Note: the PDK is modified. The flow below ran on ASAP7 with modified .lib files, in which the cells' delays, pin capacitances and power were randomly rescaled. The results are therefore not those of the original ASAP7. The other PDK files (.lef, .gds, wire RC) are unchanged.

`config.mk`:
```
export PLATFORM = asap7
export DESIGN_NAME = spi_flash_responder_flat
export DESIGN_NICKNAME = d
export VERILOG_FILES = /design/src/rtl/spi_flash_responder_if.sv /design/src/rtl/spi_flash_responder.sv /design/src/flat_wrapper.sv
export SDC_FILE = /design/constraint.sdc
export NUM_CORES = 1
export LEC_CHECK = 0
export ABC_CLOCK_PERIOD_IN_PS = 780
export BUFFER_PORTS_ARGS = -buffer_cell BUFx4_ASAP7_75t_R
export CAP_MARGIN = 20
export CORE_ASPECT_RATIO = 1.1
export CORE_UTILIZATION = 55
export CORNER = WC
export DETAILED_ROUTE_END_ITERATION = 10
export PLACE_DENSITY_LB_ADDON = 0.12
export SLEW_MARGIN = 20
export SYNTH_ARGS = -nofsm -noshare
export SYNTH_HDL_FRONTEND = slang
export SYNTH_SLANG_ARGS = --single-unit
export TNS_END_PERCENT = 5
export WC_NLDM_LIB_FILES = /design/modified/asap7sc7p5t_AO_RVT_SS_nldm_211120.lib /design/modified/asap7sc7p5t_INVBUF_RVT_SS_nldm_220122.lib /design/modified/asap7sc7p5t_OA_RVT_SS_nldm_211120.lib /design/modified/asap7sc7p5t_SIMPLE_RVT_SS_nldm_211120.lib /design/modified/asap7sc7p5t_SEQ_RVT_SS_nldm_220123.lib
```
`constraint.sdc`:
```
# times in ps, capacitances in fF
create_clock -name CLK -period 780 [get_ports CLK]
set_input_delay 39 -clock CLK [delete_from_list [all_inputs] [get_ports CLK]]
set_output_delay 39 -clock CLK [all_outputs]
set_load 1 [all_outputs]
```
`src/rtl/spi_flash_responder_if.sv`:
```
// spi_flash_responder_if: SPI pins and backing-memory read port of the flash responder.
interface spi_flash_responder_if #(
    parameter int ADDR_W = 20
);
    logic              SPI_CS;
    logic              SPI_SCK;
    logic              SPI_SI;
    logic              SPI_SO;
    logic              SPI_SO_oe;
    logic              mem_rd_en;
    logic [ADDR_W-1:0] mem_addr;
    logic [7:0]        mem_rdata;

    modport master (
        output SPI_CS, SPI_SCK, SPI_SI, mem_rdata,
        input  SPI_SO, SPI_SO_oe, mem_rd_en, mem_addr
    );

    modport slave (
        input  SPI_CS, SPI_SCK, SPI_SI, mem_rdata,
        output SPI_SO, SPI_SO_oe, mem_rd_en, mem_addr
    );
endinterface

```
`src/rtl/spi_flash_responder.sv`:
```
// spi_flash_responder: oversampled SPI flash emulator answering wake-up (0xAB) and read (0x03) from a byte ROM/RAM.
// Define SPI_RESPONDER_FAST_READ_EN to also accept fast read (0x0B) with 8 dummy clocks.
module spi_flash_responder #(
    parameter int          ADDR_W      = 20,
    parameter logic [23:0] BASE_ADDR   = 24'h050000,
    parameter int          SYNC_STAGES = 2
) (
    input  logic                  CLK,
    input  logic                  resetn,
    spi_flash_responder_if.slave  bus,
    output logic                  powered_down,
    output logic                  busy,
    output logic [7:0]            last_opcode
);
    localparam logic [2:0] IDLE = 3'd0, CMD = 3'd1, ADDR = 3'd2, DATA = 3'd3, IGNORE = 3'd4;
`ifdef SPI_RESPONDER_FAST_READ_EN
    localparam logic [2:0] DUMMY = 3'd5;
    logic fast_q, fast_d;
`endif

    logic [SYNC_STAGES-1:0] cs_sync_q, cs_sync_d, sck_sync_q, sck_sync_d, si_sync_q, si_sync_d;
    logic              cs_prev_q, cs_prev_d, sck_prev_q, sck_prev_d;
    logic [2:0]        state_q, state_d;
    logic [4:0]        bit_cnt_q, bit_cnt_d;
    logic [22:0]       shift_q, shift_d;
    logic [23:0]       flash_addr_q, flash_addr_d;
    logic [7:0]        so_sr_q, so_sr_d, hold_q, hold_d, last_op_q, last_op_d;
    logic              skip_q, skip_d, oe_q, oe_d, mem_rd_en_q, mem_rd_en_d, pd_q, pd_d;
    logic [ADDR_W-1:0] mem_addr_q, mem_addr_d;
    logic [1:0]        fetch_q, fetch_d;
    logic              fetch_win_q, fetch_win_d, fetch_first_q, fetch_first_d;
    logic              cs, sck, si, cs_rise, cs_fall, sck_rise, sck_fall;
    logic              start, first, win;
    logic [23:0]       next_addr, off;
    logic [7:0]        rx_byte, fetched;

    assign cs       = cs_sync_q[SYNC_STAGES-1];
    assign sck      = sck_sync_q[SYNC_STAGES-1];
    assign si       = si_sync_q[SYNC_STAGES-1];
    assign cs_rise  = cs & ~cs_prev_q;
    assign cs_fall  = ~cs & cs_prev_q;
    assign sck_rise = ~cs & sck & ~sck_prev_q;
    assign sck_fall = ~cs & ~sck & sck_prev_q;
    assign rx_byte  = {shift_q[6:0], si};
    assign fetched  = fetch_win_q ? bus.mem_rdata : 8'hFF;

    assign bus.SPI_SO    = so_sr_q[7];
    assign bus.SPI_SO_oe = oe_q;
    assign bus.mem_rd_en = mem_rd_en_q;
    assign bus.mem_addr  = mem_addr_q;
    assign powered_down  = pd_q;
    assign busy          = state_q != IDLE;
    assign last_opcode   = last_op_q;

    always_comb begin
        cs_sync_d     = {cs_sync_q[SYNC_STAGES-2:0], bus.SPI_CS};
        sck_sync_d    = {sck_sync_q[SYNC_STAGES-2:0], bus.SPI_SCK};
        si_sync_d     = {si_sync_q[SYNC_STAGES-2:0], bus.SPI_SI};
        cs_prev_d     = cs;
        sck_prev_d    = sck;
        state_d       = state_q;
        bit_cnt_d     = bit_cnt_q;
        shift_d       = shift_q;
        flash_addr_d  = flash_addr_q;
        so_sr_d       = so_sr_q;
        hold_d        = hold_q;
        skip_d        = skip_q;
        oe_d          = oe_q;
        mem_rd_en_d   = 1'b0;
        mem_addr_d    = mem_addr_q;
        fetch_d       = {fetch_q[0], 1'b0};
        fetch_win_d   = fetch_win_q;
        fetch_first_d = fetch_first_q;
        pd_d          = pd_q;
        last_op_d     = last_op_q;
        start         = 1'b0;
        first         = 1'b0;
        next_addr     = flash_addr_q;
`ifdef SPI_RESPONDER_FAST_READ_EN
        fast_d        = fast_q;
`endif
        // Read data lands one CLK after the strobe; first byte goes straight to the shifter.
        if (fetch_q[1]) begin
            if (fetch_first_q) begin
                so_sr_d = fetched;
                oe_d    = 1'b1;
            end else
                hold_d  = fetched;
        end
        case (state_q)
            IDLE: if (cs_fall) begin
                state_d   = CMD;
                bit_cnt_d = '0;
            end
            CMD: if (sck_rise) begin
                shift_d   = {shift_q[21:0], si};
                bit_cnt_d = bit_cnt_q + 5'd1;
                if (bit_cnt_q == 5'd7) begin
                    last_op_d = rx_byte;
                    bit_cnt_d = '0;
                    state_d   = IGNORE;
                    if (rx_byte == 8'hAB) pd_d = 1'b0;
                    else if (!pd_q && rx_byte == 8'h03) state_d = ADDR;
`ifdef SPI_RESPONDER_FAST_READ_EN
                    fast_d = rx_byte == 8'h0B;
                    if (!pd_q && rx_byte == 8'h0B) state_d = ADDR;
`endif
                end
            end
            ADDR: if (sck_rise) begin
                shift_d   = {shift_q[21:0], si};
                bit_cnt_d = bit_cnt_q + 5'd1;
                if (bit_cnt_q == 5'd23) begin
                    flash_addr_d = {shift_q, si};
                    next_addr    = {shift_q, si};
                    bit_cnt_d    = '0;
                    start        = 1'b1;
                    first        = 1'b1;
`ifdef SPI_RESPONDER_FAST_READ_EN
                    if (fast_q) begin
                        start   = 1'b0;
                        first   = 1'b0;
                        state_d = DUMMY;
                    end
`endif
                end
            end
`ifdef SPI_RESPONDER_FAST_READ_EN
            DUMMY: if (sck_rise) begin
                bit_cnt_d = bit_cnt_q + 5'd1;
                start     = bit_cnt_q == 5'd7;
                first     = bit_cnt_q == 5'd7;
            end
`endif
            // The fall right after the last command/dummy rise only arms the shifter.
            DATA: if (sck_fall) begin
                if (skip_q)
                    skip_d = 1'b0;
                else if (bit_cnt_q == 5'd7) begin
                    so_sr_d   = hold_q;
                    bit_cnt_d = '0;
                end else begin
                    so_sr_d   = {so_sr_q[6:0], 1'b0};
                    bit_cnt_d = bit_cnt_q + 5'd1;
                    if (bit_cnt_q == 5'd6) begin
                        next_addr    = flash_addr_q + 24'd1;
                        flash_addr_d = flash_addr_q + 24'd1;
                        start        = 1'b1;
                    end
                end
            end
            default: ;
        endcase
        off = next_addr - BASE_ADDR;
        win = (next_addr >= BASE_ADDR) && ({1'b0, off} < (25'd1 << ADDR_W));
        if (start) begin
            mem_rd_en_d   = win;
            mem_addr_d    = win ? off[ADDR_W-1:0] : mem_addr_q;
            fetch_d[0]    = 1'b1;
            fetch_win_d   = win;
            fetch_first_d = first;
            if (first) begin
                state_d   = DATA;
                skip_d    = 1'b1;
                bit_cnt_d = '0;
            end
        end
        if (cs_rise) begin
            state_d     = IDLE;
            oe_d        = 1'b0;
            bit_cnt_d   = '0;
            skip_d      = 1'b0;
            mem_rd_en_d = 1'b0;
            fetch_d     = '0;
        end
    end

    always_ff @(posedge CLK or negedge resetn) begin
        if (!resetn) begin
            cs_sync_q     <= '1;
            sck_sync_q    <= '0;
            si_sync_q     <= '0;
            cs_prev_q     <= 1'b1;
            sck_prev_q    <= 1'b0;
            state_q       <= IDLE;
            bit_cnt_q     <= '0;
            shift_q       <= '0;
            flash_addr_q  <= '0;
            so_sr_q       <= '0;
            hold_q        <= '0;
            skip_q        <= 1'b0;
            oe_q          <= 1'b0;
            mem_rd_en_q   <= 1'b0;
            mem_addr_q    <= '0;
            fetch_q       <= '0;
            fetch_win_q   <= 1'b0;
            fetch_first_q <= 1'b0;
            pd_q          <= 1'b1;
            last_op_q     <= 8'h00;
`ifdef SPI_RESPONDER_FAST_READ_EN
            fast_q        <= 1'b0;
`endif
        end else begin
            cs_sync_q     <= cs_sync_d;
            sck_sync_q    <= sck_sync_d;
            si_sync_q     <= si_sync_d;
            cs_prev_q     <= cs_prev_d;
            sck_prev_q    <= sck_prev_d;
            state_q       <= state_d;
            bit_cnt_q     <= bit_cnt_d;
            shift_q       <= shift_d;
            flash_addr_q  <= flash_addr_d;
            so_sr_q       <= so_sr_d;
            hold_q        <= hold_d;
            skip_q        <= skip_d;
            oe_q          <= oe_d;
            mem_rd_en_q   <= mem_rd_en_d;
            mem_addr_q    <= mem_addr_d;
            fetch_q       <= fetch_d;
            fetch_win_q   <= fetch_win_d;
            fetch_first_q <= fetch_first_d;
            pd_q          <= pd_d;
            last_op_q     <= last_op_d;
`ifdef SPI_RESPONDER_FAST_READ_EN
            fast_q        <= fast_d;
`endif
        end
    end
endmodule
```
`src/flat_wrapper.sv`:
```
// flat-port wrapper written by rule: the top's interface ports become plain ports
module spi_flash_responder_flat 
#(
    parameter int          ADDR_W      = 20,
    parameter logic [23:0] BASE_ADDR   = 24'h050000,
    parameter int          SYNC_STAGES = 2
)
  (CLK, resetn, powered_down, busy, last_opcode, bus_SPI_CS, bus_SPI_SCK, bus_SPI_SI, bus_mem_rdata, bus_SPI_SO, bus_SPI_SO_oe, bus_mem_rd_en, bus_mem_addr);
  spi_flash_responder_if #(.ADDR_W(ADDR_W)) bus_i ();
  input  logic CLK;
  input  logic resetn;
  output logic powered_down;
  output logic busy;
  output logic [7:0] last_opcode;
  input wire logic [$bits(bus_i.SPI_CS)-1:0] bus_SPI_CS;
  input wire logic [$bits(bus_i.SPI_SCK)-1:0] bus_SPI_SCK;
  input wire logic [$bits(bus_i.SPI_SI)-1:0] bus_SPI_SI;
  input wire logic [$bits(bus_i.mem_rdata)-1:0] bus_mem_rdata;
  output wire logic [$bits(bus_i.SPI_SO)-1:0] bus_SPI_SO;
  output wire logic [$bits(bus_i.SPI_SO_oe)-1:0] bus_SPI_SO_oe;
  output wire logic [$bits(bus_i.mem_rd_en)-1:0] bus_mem_rd_en;
  output wire logic [$bits(bus_i.mem_addr)-1:0] bus_mem_addr;
  assign bus_i.SPI_CS = bus_SPI_CS;
  assign bus_i.SPI_SCK = bus_SPI_SCK;
  assign bus_i.SPI_SI = bus_SPI_SI;
  assign bus_i.mem_rdata = bus_mem_rdata;
  assign bus_SPI_SO = bus_i.SPI_SO;
  assign bus_SPI_SO_oe = bus_i.SPI_SO_oe;
  assign bus_mem_rd_en = bus_i.mem_rd_en;
  assign bus_mem_addr = bus_i.mem_addr;
  spi_flash_responder #(.ADDR_W(ADDR_W), .BASE_ADDR(BASE_ADDR), .SYNC_STAGES(SYNC_STAGES)) u_core (.CLK(CLK), .resetn(resetn), .bus(bus_i), .powered_down(powered_down), .busy(busy), .last_opcode(last_opcode));
endmodule
```
`asap7_excerpts/config.mk`:
```
# Some lines of asap7/config.mk
# A value set with ?= is a default, which the design's own settings replace.
export DONT_USE_CELLS          = *x1p*_ASAP7* *xp*_ASAP7*
export DONT_USE_CELLS          += SDF* ICG*
export PLACE_DENSITY ?= 0.60
export MIN_ROUTING_LAYER       ?= M2
export MIN_CLK_ROUTING_LAYER   ?= M4
export MAX_ROUTING_LAYER       ?= M7
```
`asap7_excerpts/tech.lef`:
```
# Some lines of asap7/lef/asap7_tech_1x_201209.lef
LAYER M1
  TYPE ROUTING ;
  DIRECTION VERTICAL ;
  PITCH 0.036 ;
  WIDTH 0.018 ;
END M1
LAYER M2
  TYPE ROUTING ;
  DIRECTION HORIZONTAL ;
  WIDTH 0.018 ;
  PITCH 0.045 0.036 ;
END M2
LAYER M3
  TYPE ROUTING ;
  DIRECTION VERTICAL ;
  PITCH 0.036 ;
  WIDTH 0.018 ;
END M3
LAYER M4
  TYPE ROUTING ;
  DIRECTION HORIZONTAL ;
  PITCH 0.048 ;
  WIDTH 0.024 ;
END M4
LAYER M5
  TYPE ROUTING ;
  DIRECTION VERTICAL ;
  PITCH 0.048 ;
  WIDTH 0.024 ;
END M5
LAYER M6
  TYPE ROUTING ;
  DIRECTION HORIZONTAL ;
  PITCH 0.064 ;
  WIDTH 0.032 ;
END M6
LAYER M7
  TYPE ROUTING ;
  DIRECTION VERTICAL ;
  PITCH 0.064 ;
  WIDTH 0.032 ;
  TYPE ROUTING ;
  DIRECTION VERTICAL ;
END M7
# Some lines of asap7/lef/asap7sc7p5t_28_R_1x_220121a.lef
SITE asap7sc7p5t
  CLASS CORE ;
  SIZE 0.054 BY 0.270 ;
END asap7sc7p5t
```
`asap7_excerpts/setRC.tcl`:
```
# Some lines of asap7/setRC.tcl
# kohm/um and fF/um, for estimates until the routed wires are extracted.
set_layer_rc -layer M2 -resistance 4.62311E-02 -capacitance 1.84542E-01
set_layer_rc -layer M3 -resistance 3.63251E-02 -capacitance 1.53955E-01
set_layer_rc -layer M4 -resistance 2.03083E-02 -capacitance 1.89434E-01
set_layer_rc -layer M5 -resistance 1.93005E-02 -capacitance 1.71593E-01
set_layer_rc -layer M6 -resistance 1.18619E-02 -capacitance 1.76146E-01
set_layer_rc -layer M7 -resistance 1.25311E-02 -capacitance 1.47030E-01
set_wire_rc -signal -resistance 3.23151E-02 -capacitance 1.73323E-01
set_wire_rc -clock -resistance 5.13971E-02 -capacitance 1.44549E-01
```
`asap7_excerpts/modified/cells.lib`:
```
/* modified .lib (not the original values) */
/* An excerpt, not the whole library; the values are the modified ones that the flow read. It holds,
   for a selection of cell families, the type with the most total area after synthesis of run 1.
   Some cells of the worst setup path after synthesis of run 1 are included. Some of that path's
   arcs have their delay table, with only the index points near the path's slews and loads. The
   other tables are samples, cut to their first index points. Units and nominal conditions, the same
   in each file, are given once. Other cells, attributes and tables are omitted. */
/* /design/modified/asap7sc7p5t_AO_RVT_SS_nldm_211120.lib (modified) */
library (asap7sc7p5t_AO_RVT_SS_nldm_211120) {
  delay_model : table_lookup;
  capacitive_load_unit (1,ff);
  leakage_power_unit : "1pW";
  time_unit : "1ps";
  voltage_unit : "1V";
  nom_voltage : 0.63;
  lu_table_template (delay_template_7x7_x1) {
    variable_1 : input_net_transition;
    variable_2 : total_output_net_capacitance;
  }
  cell (AO21x1_ASAP7_75t_R) {
    area : 0.08748;
    pin (Y) {
      direction : output;
      function : "(A1 * A2) + (B)";
      max_capacitance : 46.08;
      timing () {
        related_pin : "A2";
        timing_sense : positive_unate;
        timing_type : combinational;
        cell_fall (delay_template_7x7_x1) {
          index_1 ("10, 20, 40, 80, 160");
          index_2 ("0.72, 1.44, 2.88");
          values ( \
            "33.6891, 38.871, 47.7816", \
            "36.9526, 42.1222, 51.056", \
            "43.451, 48.5521, 57.5092", \
            "52.3159, 57.8285, 67.1428", \
            "64.4783, 70.3, 79.7695" \
          );
        }
      }
    }
    pin (A1) {
      direction : input;
      capacitance : 0.473346;
    }
    pin (A2) {
      direction : input;
      capacitance : 0.485992;
    }
    pin (B) {
      direction : input;
      capacitance : 0.48681;
    }
  }
  cell (AOI21x1_ASAP7_75t_R) {
    area : 0.11664;
    leakage_power () {
      value : 832.034;
    }
    pin (Y) {
      direction : output;
      function : "(!A1 * !B) + (!A2 * !B)";
      max_capacitance : 23.04;
    }
    pin (A1) {
      direction : input;
      capacitance : 0.947094;
    }
    pin (A2) {
      direction : input;
      capacitance : 0.814524;
    }
    pin (B) {
      direction : input;
      capacitance : 0.981042;
    }
  }
}
/* /design/modified/asap7sc7p5t_INVBUF_RVT_SS_nldm_220122.lib (modified) */
library (asap7sc7p5t_INVBUF_RVT_SS_nldm_211120) {
  lu_table_template (delay_template_7x7_x1) {
    variable_1 : input_net_transition;
    variable_2 : total_output_net_capacitance;
  }
  power_lut_template (power_template_7x7_x1) {
    variable_1 : input_transition_time;
    variable_2 : total_output_net_capacitance;
  }
  cell (BUFx2_ASAP7_75t_R) {
    area : 0.0729;
    leakage_power () {
      value : 1056.1;
    }
    pin (Y) {
      direction : output;
      function : "A";
      max_capacitance : 92.16;
    }
    pin (A) {
      direction : input;
      capacitance : 0.45585;
    }
  }
  cell (BUFx6f_ASAP7_75t_R) {
    area : 0.1458;
    pin (Y) {
      direction : output;
      function : "A";
      max_capacitance : 184.32;
      timing () {
        related_pin : "A";
        timing_sense : positive_unate;
        timing_type : combinational;
        cell_fall (delay_template_7x7_x1) {
          index_1 ("10, 20, 40");
          index_2 ("2.88, 5.76, 11.52");
          values ( \
            "25.0718, 28.3567, 33.8845", \
            "28.5201, 31.8706, 37.4597", \
            "35.3319, 38.7052, 44.2651" \
          );
        }
      }
    }
    pin (A) {
      direction : input;
      capacitance : 1.00732;
    }
  }
  cell (INVx1_ASAP7_75t_R) {
    area : 0.04374;
    leakage_power () {
      value : 367.722;
    }
    pin (Y) {
      direction : output;
      function : "!A";
      max_capacitance : 46.08;
      timing () {
        related_pin : "A";
        timing_sense : negative_unate;
        timing_type : combinational;
        cell_rise (delay_template_7x7_x1) {
          index_1 ("5, 10");
          index_2 ("0.72, 1.44");
          values ( \
            "10.8303, 15.9394", \
            "12.759, 17.9034" \
          );
        }
      }
      internal_power () {
        related_pin : "A";
        rise_power (power_template_7x7_x1) {
          index_1 ("5, 10, 20");
          index_2 ("0.72, 1.44, 2.88");
          values ( \
            "0.0949196, 0.0963849, 0.0974266", \
            "0.0922062, 0.0942948, 0.0955227", \
            "0.0890971, 0.0905411, 0.0920799" \
          );
        }
      }
    }
    pin (A) {
      direction : input;
      capacitance : 0.4688;
    }
  }
}
/* /design/modified/asap7sc7p5t_OA_RVT_SS_nldm_211120.lib (modified) */
library (asap7sc7p5t_OA_RVT_SS_nldm_211120) {
  lu_table_template (delay_template_7x7_x1) {
    variable_1 : input_net_transition;
    variable_2 : total_output_net_capacitance;
  }
  power_lut_template (power_template_7x7_x1) {
    variable_1 : input_transition_time;
    variable_2 : total_output_net_capacitance;
  }
  cell (OA21x2_ASAP7_75t_R) {
    area : 0.10206;
    leakage_power () {
      value : 1322.71;
    }
    pin (Y) {
      direction : output;
      function : "(A1 * B) + (A2 * B)";
      max_capacitance : 92.16;
      timing () {
        related_pin : "A2";
        timing_sense : positive_unate;
        timing_type : combinational;
        cell_rise (delay_template_7x7_x1) {
          index_1 ("20, 40");
          index_2 ("1.44, 2.88");
          values ( \
            "26.1625, 30.5294", \
            "30.9657, 35.3136" \
          );
        }
      }
      internal_power () {
        related_pin : "B";
        when : "(!A1 * A2)";
        rise_power (power_template_7x7_x1) {
          index_1 ("5, 10");
          index_2 ("1.44, 2.88, 5.76");
          values ( \
            "0.10324, 0.107776, 0.112001", \
            "0.101796, 0.106172, 0.11047" \
          );
        }
      }
    }
    pin (A1) {
      direction : input;
      capacitance : 0.436054;
    }
    pin (A2) {
      direction : input;
      capacitance : 0.461485;
    }
    pin (B) {
      direction : input;
      capacitance : 0.451867;
    }
  }
}
/* /design/modified/asap7sc7p5t_SIMPLE_RVT_SS_nldm_211120.lib (modified) */
library (asap7sc7p5t_SIMPLE_RVT_SS_nldm_211120) {
  lu_table_template (delay_template_7x7_x1) {
    variable_1 : input_net_transition;
    variable_2 : total_output_net_capacitance;
  }
  cell (AND3x1_ASAP7_75t_R) {
    area : 0.08748;
    leakage_power () {
      value : 1221.32;
    }
    pin (Y) {
      direction : output;
      function : "(A * B * C)";
      max_capacitance : 46.08;
      timing () {
        related_pin : "A";
        timing_sense : positive_unate;
        timing_type : combinational;
        cell_rise (delay_template_7x7_x1) {
          index_1 ("5, 10");
          index_2 ("0.72, 1.44");
          values ( \
            "40.1301, 47.4304", \
            "41.6449, 48.9021" \
          );
        }
      }
    }
    pin (A) {
      direction : input;
      capacitance : 0.427961;
    }
    pin (B) {
      direction : input;
      capacitance : 0.398684;
    }
    pin (C) {
      direction : input;
      capacitance : 0.398068;
    }
  }
  cell (NAND2x1_ASAP7_75t_R) {
    area : 0.08748;
    leakage_power () {
      value : 662.935;
    }
    pin (Y) {
      direction : output;
      function : "(!A) + (!B)";
      max_capacitance : 46.08;
      timing () {
        related_pin : "B";
        timing_sense : negative_unate;
        timing_type : combinational;
        cell_rise (delay_template_7x7_x1) {
          index_1 ("40, 80");
          index_2 ("0.72, 1.44, 2.88");
          values ( \
            "18.9465, 24.0979, 32.1624", \
            "25.2339, 32.236, 43.1529" \
          );
        }
      }
    }
    pin (A) {
      direction : input;
      capacitance : 0.758417;
    }
    pin (B) {
      direction : input;
      capacitance : 0.758044;
    }
  }
  cell (NOR2x1_ASAP7_75t_R) {
    area : 0.08748;
    leakage_power () {
      value : 689.79;
    }
    pin (Y) {
      direction : output;
      function : "(!A * !B)";
      max_capacitance : 46.08;
      timing () {
        related_pin : "A";
        timing_sense : negative_unate;
        timing_type : combinational;
        cell_rise (delay_template_7x7_x1) {
          index_1 ("5, 10");
          index_2 ("0.72, 1.44, 2.88");
          values ( \
            "9.76129, 13.0164, 19.4554", \
            "10.9038, 14.183, 20.6485" \
          );
        }
      }
    }
    pin (A) {
      direction : input;
      capacitance : 0.761566;
    }
    pin (B) {
      direction : input;
      capacitance : 0.77408;
    }
  }
  cell (OR3x1_ASAP7_75t_R) {
    area : 0.08748;
    leakage_power () {
      value : 564.818;
    }
    pin (Y) {
      direction : output;
      function : "(A) + (B) + (C)";
      max_capacitance : 46.08;
    }
    pin (A) {
      direction : input;
      capacitance : 0.450327;
    }
    pin (B) {
      direction : input;
      capacitance : 0.41894;
    }
    pin (C) {
      direction : input;
      capacitance : 0.419368;
    }
  }
  cell (OR5x1_ASAP7_75t_R) {
    area : 0.11664;
    pin (Y) {
      direction : output;
      function : "(A) + (B) + (C) + (D) + (E)";
      max_capacitance : 46.08;
      timing () {
        related_pin : "E";
        timing_sense : positive_unate;
        timing_type : combinational;
        cell_fall (delay_template_7x7_x1) {
          index_1 ("10, 20, 40, 80");
          index_2 ("0.72, 1.44, 2.88, 5.76");
          values ( \
            "96.9327, 106.509, 121.628, 145.99", \
            "99.5131, 109.073, 124.161, 148.557", \
            "103.676, 113.23, 128.358, 152.724", \
            "110.663, 120.182, 135.247, 159.659" \
          );
        }
      }
    }
    pin (A) {
      direction : input;
      capacitance : 0.396108;
    }
    pin (B) {
      direction : input;
      capacitance : 0.356486;
    }
    pin (C) {
      direction : input;
      capacitance : 0.355219;
    }
    pin (D) {
      direction : input;
      capacitance : 0.356269;
    }
    pin (E) {
      direction : input;
      capacitance : 0.386769;
    }
  }
  cell (TIEHIx1_ASAP7_75t_R) {
    area : 0.04374;
    leakage_power () {
      value : 1.07209;
    }
    pin (H) {
      direction : output;
      function : "1";
    }
  }
  cell (XNOR2x2_ASAP7_75t_R) {
    area : 0.16038;
    leakage_power () {
      value : 1836.78;
    }
    pin (Y) {
      direction : output;
      function : "(A * B) + (!A * !B)";
      max_capacitance : 92.16;
      timing () {
        related_pin : "A";
        timing_sense : positive_unate;
        timing_type : combinational;
        when : "B";
        cell_rise (delay_template_7x7_x1) {
          index_1 ("5, 10, 20");
          index_2 ("1.44, 2.88, 5.76");
          values ( \
            "27.392, 32.4472, 41.1817", \
            "28.5288, 33.5858, 42.3212", \
            "30.7693, 35.817, 44.5551" \
          );
        }
      }
    }
    pin (A) {
      direction : input;
      capacitance : 0.956322;
    }
    pin (B) {
      direction : input;
      capacitance : 0.910318;
    }
  }
}
/* /design/modified/asap7sc7p5t_SEQ_RVT_SS_nldm_220123.lib (modified) */
library (asap7sc7p5t_SEQ_RVT_SS_nldm_220123) {
  lu_table_template (delay_template_7x7) {
    variable_1 : input_net_transition;
    variable_2 : total_output_net_capacitance;
  }
  power_lut_template (passive_power_template_7x1) {
    variable_1 : input_transition_time;
  }
  cell (DFFASRHQNx1_ASAP7_75t_R) {
    area : 0.37908;
    leakage_power () {
      value : 2923.2;
    }
    pin (QN) {
      direction : output;
      function : "IQN";
      max_capacitance : 46.08;
      timing () {
        related_pin : "CLK";
        timing_sense : non_unate;
        timing_type : rising_edge;
        cell_fall (delay_template_7x7) {
          index_1 ("5, 10, 20");
          index_2 ("2.88, 5.76");
          values ( \
            "81.0373, 97.0663", \
            "82.485, 98.5031", \
            "85.3577, 101.383" \
          );
        }
      }
    }
    pin (CLK) {
      direction : input;
      capacitance : 0.394924;
      internal_power () {
        when : "(!D * !RESETN * !SETN * !QN)";
        rise_power (passive_power_template_7x1) {
          index_1 ("5, 10, 20");
          values ( \
            "0.159201, 0.158022, 0.156155" \
          );
        }
      }
    }
    pin (D) {
      direction : input;
      capacitance : 0.480308;
    }
    pin (RESETN) {
      direction : input;
      capacitance : 0.640663;
    }
    pin (SETN) {
      direction : input;
      capacitance : 0.934033;
    }
    ff (IQN,IQNN) {
      clear : "!SETN";
      clocked_on : "CLK";
      next_state : "!D";
      preset : "!RESETN";
    }
  }
}
```
(results with the modified .lib)
Use of the excerpt's cells after synthesis of run 1
instances and area
  cell              count  area (µm²)
  DFFASRHQNx1       115    43.594
  OA21x2            71     7.246
  INVx1             113    4.943
  AOI21x1           34     3.966
  NAND2x1           45     3.937
  AO21x1            39     3.412
  OR3x1             39     3.412
  AND3x1            31     2.712
  BUFx2             37     2.697
  NOR2x1            24     2.100
  OR5x1             14     1.633
  XNOR2x2           3      0.481
  BUFx6f            3      0.437
  TIEHIx1           1      0.044
  other types (22)  115    13.151
  all cells         684    93.764

Cell delays on the worst setup path before layout of run 1
Ideal clock, no wire load.

launch
  path kind = reg-to-reg
  clock arrival at the launching flip-flop = 0.0 ps

arc by arc
  cell         arc        edge in and out  input transition (ps)  load (fF)  arc delay (ps)
  DFFASRHQNx1  CLK -> QN  rise -> fall     0.0                    3.33       82.1
  OR5x1        E -> Y     fall -> fall     50.2                   2.34       124.5
  OR4x1        B -> Y     fall -> fall     58.7                   0.39       82.3
  OR5x1        E -> Y     fall -> fall     26.4                   1.25       107.9
  AO21x1       A2 -> Y    fall -> fall     44.1                   0.49       42.7
  AO21x1       A2 -> Y    fall -> fall     15.5                   1.01       37.5
  BUFx6f       A -> Y     fall -> fall     20.4                   1.62       27.2
  OR5x1        D -> Y     fall -> fall     10.1                   0.42       91.4
  OR3x1        C -> Y     fall -> fall     31.2                   2.77       83.9
  NAND2x1      B -> Y     fall -> rise     52.5                   1.87       29.3
  BUFx3        A -> Y     rise -> rise     34.3                   6.73       44.1
  OA21x2       A2 -> Y    rise -> rise     37.8                   0.48       27.5

end of the path
  data arrival time = 780.3 ps
  required time = 754.3 ps
  path slack = -26.1 ps

(results with the modified .lib)
==> metrics.txt, run 1 <==
Yosys top cell area share=0.465; Final period util=0.997; routed len/inst=2.03 um; Synth Register Bits=115; detailed placement HPWL=1450 um; Clk Latency, worst-skew pair=119 ps; worst-margin pin slew=242 ps; Leak=813 nW; DR vias=7060; Via density=7.10; die footprint=227 sq um; # IOs=46; Area Overhead vs Synth=21.4%; FMAX=1290 MHz; worst path required time=869 ps; Final Hold Fails=0; syn_area_per_cell=0.137 sq um; core area=168 sq um; row cnt=50; GRT overflow=0; critical path capture point type=register; final worst slack=2.29 ps; Die X-Extent=14.4 um; Bufs and invs on worst path=1; M3 Track Usage GR=0.245; drt pass-1 iters=4; NetSw=86.6 uW; CTS Buf Count=17; Max VDD drop=1.16 mV; Hold Path Class=in2reg; TritonCTS clock tree=done; GR Util M4=0.0290; CTS Buffer Depth=2; Slew Limit Fails=0; Yosys warning count=1; sequential area share after synthesis=0.465; Worst-path clk slew=20 ps; WP data arrival=867 ps; post-synthesis cell count=684; Starting Density=0.559; CP max stage delay=119 ps; Total Power=261 uW; WL final=2020 um; Synth area leaders=DFFASRHQNx1 46%, OA21x2 7.7%, INVx1 5.3%; post-synthesis cell type count=36; Cell Int Power=173 uW; setup violators final=0; chain of cells forming the critical path=OR5x1, OR2x2, OR5x1, AO21x1, AO221x1, OR5x1, OR3x1, BUFx6f, AND3x1, AOI21x1; leading area contributor after synthesis=DFFASRHQNx1; post-CTS setup buffer count=0; startpoint type of the worst setup path=register; Worst Skew=8.67 ps; pre-CTS setup slack=16.2 ps; TNS Setup=0 ps; sw frac=0.332; RD Place Congestion=0.600; max_slew headroom=0.244; Antenna diodes=0; RSZ-0062 raised after global routing=true; CTS Root Buffer Type=BUFx4; largest net degree at the start of global routing=68; H-tree depth=4; vias in the first global route=6506; Comb pwr share=0.143; Final nets=896; Critical Path Fanout Max=20; crit path time final=778 ps; Sequential Power Share=0.370; crit path kind=reg2reg; Detailed Route Iter0 Violations=227; Finished Layout Cells=995; cell mode on critical path=OR5x1; most instantiated library cell after synthesis=DFFASRHQNx1; port bufs=45; Die H=15.7 um; Final ANT Viol Nets=0; async set-or-reset flop fraction in the synthesized netlist=1.00; DRC=0; Cells after DPL=940; ys flop type=DFFASRHQNx1; global-route wire length before repair=3220 um; CP top delay family=simple AND/OR/NAND/NOR gates; Cell Area, Synth=93.8 sq um; Clk pwr share=0.487; CTS sink count=115; pwr dens=2290 nW/um^2; layout cell share with drive strength beyond 1=0.294; Synth top cells by count=115 x DFFASRHQNx1, 113 x INVx1, 71 x OA21x2, 45 x NAND2x1; critical path's slowest cell=OR5x1; final core occ=0.679; all-layer global routing usage=0.112; max cap viols=0; status=completed; global route hottest layer=M3; GR Util M2=0.237
## final cells by class
cell class                      instances  area, sq um
Clock inverter                          6        0.496
Inverter                              114         5.00
Tie cell                              115         5.03
Tap cell                              100         2.92
Clock buffer                           25         4.94
Timing Repair Buffer                  108         10.1
Sequential cell                       115         43.6
Multi-Input combinational cell        412         41.8
Fill cell                             920         53.8
## sequential cells by signal, summed over array words and instances (netlist names), 2 cells and up
name / flops
u_core.shift_q: 23
u_core.so_sr_q: 8
u_core.sck_sync_q: 2
u_core.cs_sync_q: 2
u_core.hold_q: 8
u_core.bit_cnt_q: 5
u_core.state_q: 3
u_core.fetch_q: 2
u_core.flash_addr_q: 24
u_core.bus.mem_addr: 20
u_core.last_opcode: 8
u_core.si_sync_q: 2
## timing repair
item	in CTS	in global routing
hold buffers	22	0
endpoints found under the hold margin	59	0
endpoints found under the setup margin	0	16
## worst reg2reg max path, stage by stage, from the launching register on
cell and delay, ps:
DFFASRHQNx1 79, OR5x1 119, OR2x2 66, OR5x1 95, AO21x1 40, AO221x1 60, OR5x1 100, OR3x1 75
BUFx6f 44, AND3x1 46, AOI21x1 23
## metal layers
layer | vias to the layer above | wire [um]
M1 | 2613 | -
M2 | 3889 | 688
M3 | 495 | 1100
M4 | 63 | 182
M5 | 0 | 52
M6 | 0 | 0
M7 | - | 0
## through the flow
stage / hold slack (ps) / cell area [sq um]
4_1_cts: 12.2 / 114
6_report: 15.7 / 114
3_3_place_gp: 54.2 / 107
2_1_floorplan: 5.58 / 98.8
5_1_grt: 9.80 / 114
3_5_place_dp: 55.9 / 107
## power by group through the flow
stage | clock [mW] | sequential, mW | combinational, mW
2_1_floorplan | 0 | 0.0932 | 0.0309
3_3_place_gp | 0 | 0.0975 | 0.0350
3_5_place_dp | 0 | 0.0977 | 0.0356
4_1_cts | 0.128 | 0.0963 | 0.0370
5_1_grt | 0.133 | 0.0974 | 0.0397
6_report | 0.127 | 0.0965 | 0.0372
## layout by cell type (no fill, tap or decap), drive strengths merged
master | Yosys | final
BUF | 42 | 133
INV | 114 | 120
DFFASRHQN | 115 | 115
TIEHI | 1 | 115
OA21 | 71 | 71
NAND2 | 45 | 45
OR3 | 39 | 39
AO21 | 39 | 39
AOI21 | 34 | 34
AND3 | 31 | 31
NOR2 | 24 | 24
AND2 | 18 | 18
OR4 | 16 | 16
OR5 | 14 | 14
OA211 | 14 | 14
OR2 | 13 | 13
AND4 | 10 | 10
OAI21 | 6 | 6
AND5 | 5 | 5
AO32 | 5 | 5
OAI22 | 4 | 4
AOI211 | 4 | 4
NOR3 | 3 | 3
AOI221 | 3 | 3
AO221 | 3 | 3
XNOR2 | 3 | 3
NAND3 | 2 | 2
AO22 | 2 | 2
OA22 | 1 | 1
XOR2 | 1 | 1
OA222 | 1 | 1
AO33 | 1 | 1
## cell families after synthesis
family	Yosys count	synth area share
buffers and inverters	156	0.0889
and+or+nand+nor	220	0.219
AOI/OAI and AO/OA	188	0.220
DFF	115	0.465
xor gates and xnor gates	4	0.00684
other	1	0.000466
## worst paths after layout
check | start | endpoint | slack, ps | cells after the start
worst max register to register | u_core.flash_addr_q[9] | u_core.bus.mem_addr[6] | 2 | 10
min in group asynchronous | resetn | u_core.powered_down | 30 | 5
max in group asynchronous | resetn | u_core.bus.mem_addr[7] | 672 | 5
worst max-delay path | u_core.flash_addr_q[9] | u_core.bus.mem_addr[6] | 2 | 10
worst min-delay path | bus_SPI_SI | u_core.si_sync_q[0] | 16 | 4
worst min register to register | u_core.cs_sync_q[0] | u_core.cs_sync_q[1] | 50 | 1
No activity file was read; power rests on OpenSTA's default activity.
==> run 2, diff against run 1 <==
CORE_ASPECT_RATIO = not set   (was 1.1)
PLACE_DENSITY = 0.78   (was not set)
PLACE_DENSITY_LB_ADDON = not set   (was 0.12)
(results with the modified .lib)
==> metrics.txt, run 2 (synthesized netlist as in run 1, its figures left out) <==
RD Place Congestion=0.608 (was 0.600); Max VDD drop=1.13 mV (was 1.16 mV); CTS Root Buffer Type=BUFx4 (unchanged); critical path capture point type=register (unchanged); CTS sink count=115 (unchanged); FMAX=1290 MHz (about the same); die footprint=227 sq um (about the same); CTS Buf Count=17 (unchanged); Slew Limit Fails=0 (unchanged); drt pass-1 iters=5 (was 4); GRT overflow=0 (unchanged); routed len/inst=2.00 um (was 2.03 um); Die X-Extent=15.1 um (was 14.4 um); Final ANT Viol Nets=0 (unchanged); all-layer global routing usage=0.108 (was 0.112); Cells after DPL=941 (was 940); Largest Register=u_core.flash_addr_q (unchanged); critical path's slowest cell=OR5x1 (unchanged); Total Power=252 uW (was 261 uW); Clk Latency, worst-skew pair=119 ps (about the same); Comb pwr share=0.148 (was 0.143); Leak=814 nW (was 813 nW); Hold Path Class=in2async (was in2reg); TritonCTS clock tree=done (unchanged); final core occ=0.674 (was 0.679); pre-CTS setup slack=6.53 ps (was 16.2 ps); largest net degree at the start of global routing=68 (unchanged); detailed placement HPWL=1410 um (was 1450 um); Area Overhead vs Synth=21.2% (was 21.4%); CP max stage delay=121 ps (was 119 ps); sw frac=0.340 (was 0.332); Final Hold Fails=0 (unchanged); FF-to-FF setup slack=4 ps (was 2 ps); Final nets=900 (was 896); Critical Path Fanout Max=20 (unchanged); Final period util=0.995 (was 0.997); worst path required time=868 ps (was 869 ps); Worst Skew=11.1 ps (was 8.67 ps); pwr dens=2220 nW/um^2 (was 2290 nW/um^2); placed cell area=107 sq um (about the same); port bufs=45 (unchanged); Worst-path clk slew=21 ps (was 20 ps); row cnt=48 (was 50); Cell Int Power=165 uW (was 173 uW); crit path time final=776 ps (was 778 ps); WP data arrival=864 ps (was 867 ps); chain of cells forming the critical path=OR3x1, OR5x1, AO21x2, AO21x1, AO221x1, OR5x1, OR3x1, BUFx6f, AND3x1, AOI21x1 (was OR5x1, OR2x2, OR5x1, AO21x1, AO221x1, OR5x1, OR3x1, BUFx6f, AND3x1, AOI21x1); Die H=15.1 um (was 15.7 um); NetSw=85.8 uW (was 86.6 uW); most frequent cells in the layout=115 x DFFASRHQNx1, 115 x TIEHIx1, 113 x INVx1 (unchanged); reg2reg end=u_core.bus.mem_addr[4] (was u_core.bus.mem_addr[6]); core area=169 sq um (was 168 sq um); crit path kind=reg2reg (unchanged); global-route wire length before repair=3180 um (was 3220 um); startpoint type of the worst setup path=register (unchanged); Antenna diodes=0 (unchanged); CTS Buffer Depth=2 (unchanged); max_slew headroom=0.252 (was 0.244); max reg flops=24 (unchanged); Clk pwr share=0.471 (was 0.487); Reg-to-Reg Start=u_core.bit_cnt_q[1] (was u_core.flash_addr_q[9]); DR vias=7202 (was 7060); layout cell share with drive strength beyond 1=0.298 (was 0.294); Hold WS=5.87 ps (was 15.7 ps); worst-margin pin slew=239 ps (was 242 ps); status=completed (unchanged); TNS Setup=0 ps (unchanged); Starting Density=0.556 (was 0.559); RSZ-0062 raised after global routing=true (unchanged); setup violators final=0 (unchanged); max cap viols=0 (unchanged); DRC=0 (unchanged); Detailed Route Iter0 Violations=214 (was 227); final worst slack=3.90 ps (was 2.29 ps); # IOs=46 (unchanged); reg2reg path depth=10 (unchanged); H-tree depth=4 (unchanged); final instance area=114 sq um (about the same); Sequential Power Share=0.381 (was 0.370); Finished Layout Cells=995 (unchanged); Via density=7.24 (was 7.10); WL final=1990 um (was 2020 um); vias in the first global route=6497 (was 6506)
## run 2: changes by cell type in the layout (fill, tap and decap cells not counted), sizes merged
cell / previous run / this run
BUF: 133 / 135
INV: 120 / 122
## run 2: cell type report
type                    instances  area (sq um)
clock buffers                  23          4.39
fillers                       852          55.0
tie cells                     115          5.03
inverters                     114          5.00
multi-input cells             412          41.8
clock inverters                 8         0.656
well taps                      96          2.80
flip-flops and latches        115          43.6
repair buffers                112          10.4
## run 2: worst max path at each step
stage	startpoint	end	slack (ps)	depth (start not counted)
global placement	u_core.flash_addr_q[8]	u_core.bus.mem_addr[5]	19	10
finish	u_core.bit_cnt_q[1]	u_core.bus.mem_addr[4]	4	10
detailed placement	u_core.flash_addr_q[8]	u_core.bus.mem_addr[5]	7	10
CTS	u_core.flash_addr_q[8]	u_core.bus.mem_addr[2]	0.5	10
global route	u_core.flash_addr_q[11]	u_core.bus.mem_addr[14]	-7	10
floorplan	u_core.flash_addr_q[5]	u_core.bus.mem_addr[5]	2	11
## run 2: routing by layer
| layer | part of all wire | wire, um | global-route usage | vias up |
|---|---|---|---|---|
| M7 | 0 | 0 | 0 | - |
| M6 | 0 | 0 | 0 | 0 |
| M5 | 0.021 | 41 | 0.0257 | 0 |
| M4 | 0.10 | 201 | 0.0277 | 49 |
| M3 | 0.54 | 1070 | 0.231 | 543 |
| M2 | 0.34 | 676 | 0.242 | 3989 |
| M1 | - | - | - | 2621 |
## run 2: power by group through the flow
stage	clock (mW)	combinational, mW	sequential (mW)
floorplan	0	0.0309	0.0932
global placement	0	0.0351	0.0971
detailed placement	0	0.0357	0.0972
CTS	0.120	0.0368	0.0959
global route	0.125	0.0398	0.0971
finish	0.119	0.0373	0.0961
## run 2: worst max-delay path: cells and delay by family (launching register included)
family | cells | cell delay (ps)
AND/OR/NAND/NOR | 5 | 425
AO/OA/AOI/OAI | 4 | 196
flip-flops | 1 | 78
buffers and inverters | 1 | 44
## run 2: timing repair
action / CTS / global route
setup buffers: 0 / 3
endpoints found under the hold margin: 71 / 2
setup endpoints to repair: 0 / 21
hold buffers: 16 / 2
gates resized for setup: 0 / 5
==> run 3, diff against run 2 <==
RECOVER_POWER = 50   (was not set)
(results with the modified .lib)
==> metrics.txt, run 3 (synthesized netlist as in run 1, its figures left out) <==
RSZ-0062 raised after global routing=true (unchanged); Leak=813 nW (was 814 nW); crit path kind=reg2reg (unchanged); crit path time final=776 ps (about the same); top layer in use=M5 (unchanged); Final ANT Viol Nets=0 (unchanged); Worst Skew=11.1 ps (unchanged); pre-CTS setup slack=6.53 ps (unchanged); Die H=15.1 um (unchanged); core area=169 sq um (unchanged); Final period util=0.995 (about the same); routed len/inst=2.00 um (unchanged); Critical Path Fanout Max=20 (unchanged); pwr dens=2220 nW/um^2 (about the same); M3 Wirelength=1070 um (unchanged); H-tree depth=4 (unchanged); Detailed Route Iter0 Violations=214 (unchanged); max_slew headroom=-0.295 (was 0.252); FMAX=1290 MHz (about the same); Largest Register=u_core.flash_addr_q (unchanged); worst path required time=868 ps (about the same); Fill cells=855 (was 852); final instance area=114 sq um (about the same); Antenna diodes=0 (unchanged); port bufs=45 (unchanged); most frequent cells in the layout=115 x DFFASRHQNx1, 115 x TIEHIx1, 113 x INVx1 (unchanged); CTS Buffer Depth=2 (unchanged); Slew Limit Fails=68 (was 0); largest net degree at the start of global routing=68 (unchanged); status=finished with violations (was completed); placed cell area=107 sq um (unchanged); sequential cell area=43.6 sq um (unchanged); Via density=7.24 (about the same); WL final=1990 um (unchanged); Final nets=900 (unchanged); setup violators final=0 (unchanged); Total Power=252 uW (about the same); WP data arrival=864 ps (about the same); startpoint type of the worst setup path=register (unchanged); global-route wire length before repair=3180 um (unchanged); final core occ=0.674 (about the same); die footprint=227 sq um (unchanged); area of the multi-input gates=41.8 sq um (unchanged); Max VDD drop=1.13 mV (about the same); max reg flops=24 (unchanged); CTS Root Buffer Type=BUFx4 (unchanged); Hold Path Class=in2reg (was in2async); detailed placement HPWL=1410 um (unchanged); max cap viols=0 (unchanged); # IOs=46 (unchanged); DR WL M4=201 um (unchanged); GRT overflow=0 (unchanged); layout cell share with drive strength beyond 1=0.298 (unchanged); Die X-Extent=15.1 um (unchanged); Worst-path clk slew=21 ps (about the same); final worst slack=3.85 ps (was 3.90 ps); TritonCTS clock tree=done (unchanged); all-layer global routing usage=0.108 (unchanged); RD Place Congestion=0.608 (unchanged); row cnt=48 (unchanged); Starting Density=0.556 (unchanged); drt pass-1 iters=5 (unchanged); worst-margin pin slew=415 ps (was 239 ps); M2 wire length=676 um (unchanged); vias in the first global route=6497 (unchanged); CTS Buf Count=17 (unchanged); failing checks=max-slew violations; Final Hold Fails=0 (unchanged); Area Overhead vs Synth=21.2% (about the same); critical path capture point type=register (unchanged); CTS sink count=115 (unchanged); DRC=0 (unchanged); DR vias=7200 (was 7202); Clk Latency, worst-skew pair=119 ps (about the same)
## run 3: cell types whose count changed in the layout (fill, tap and decap cells not counted)
cell and change:
BUFx4 -1, BUFx3 -2, BUFx2 +3
## run 3: critical path: stages (launching register included)
cell and delay [ps]:
DFFASRHQNx1 78, OR3x1 85, OR5x1 121, AO21x2 67
AO21x1 45, AO221x1 62, OR5x1 100, OR3x1 78
BUFx6f 44, AND3x1 41, AOI21x1 22
## run 3: area by class of cell
type                            count  area share
Clock buffer                       23      0.0386
Clock inverter                      8     0.00578
Inverter                          114      0.0440
Multi-Input combinational cell    412       0.368
Sequential cell                   115       0.384
Tap cell                           96      0.0246
Tie cell                          115      0.0443
Timing Repair Buffer              112      0.0910
## run 3: path summary, 6_finish.rpt
kind                                startpoint                     end  slack (ps)  depth (start not counted)
setup / recovery           u_core.bit_cnt_q[1]  u_core.bus.mem_addr[4]           4                         10
hold / removal                     bus_SPI_SCK    u_core.sck_sync_q[0]          19                          4
hold reg to reg              u_core.fetch_q[0]       u_core.fetch_q[1]          46                          1
setup reg to reg           u_core.bit_cnt_q[1]  u_core.bus.mem_addr[4]           4                         10
max in group asynchronous               resetn  u_core.bus.mem_addr[3]         438                          3
min in group asynchronous               resetn    u_core.sck_sync_q[0]          58                          2
## run 3: layer usage
layer,vias up,global-route usage
M1,2621,-
M2,3989,0.242
M3,541,0.231
M4,49,0.0277
M5,0,0.0257
M6,0,0
M7,-,0
## run 3: what timing repair did
| action | 4_1_cts | 5_1_grt |
|---|---|---|
| setup buffers | 0 | 3 |
| endpoints found under the hold margin | 71 | 2 |
| hold buffers | 16 | 2 |
| gates resized for setup | 0 | 5 |
| endpoints found under the setup margin | 0 | 21 |
## run 3: metrics by stage
| step | std cells | hold slack [ps] | setup TNS, ps |
|---|---|---|---|
| floorplan | 798 | 5.58 | 0 |
| finish | 995 | 18.6 | 0 |
| detailed placement | 941 | 55.2 | 0 |
| CTS | 988 | 0.994 | 0 |
| global placement | 941 | 54.7 | 0 |
| global route | 995 | 11.9 | -71.4 |
## run 3: power by group
group	total, mW	switching (mW)	internal (mW)
combinational	0.0372	0.0207	0.0159
sequential	0.0961	0.0128	0.0831
clock	0.119	0.0523	0.0663
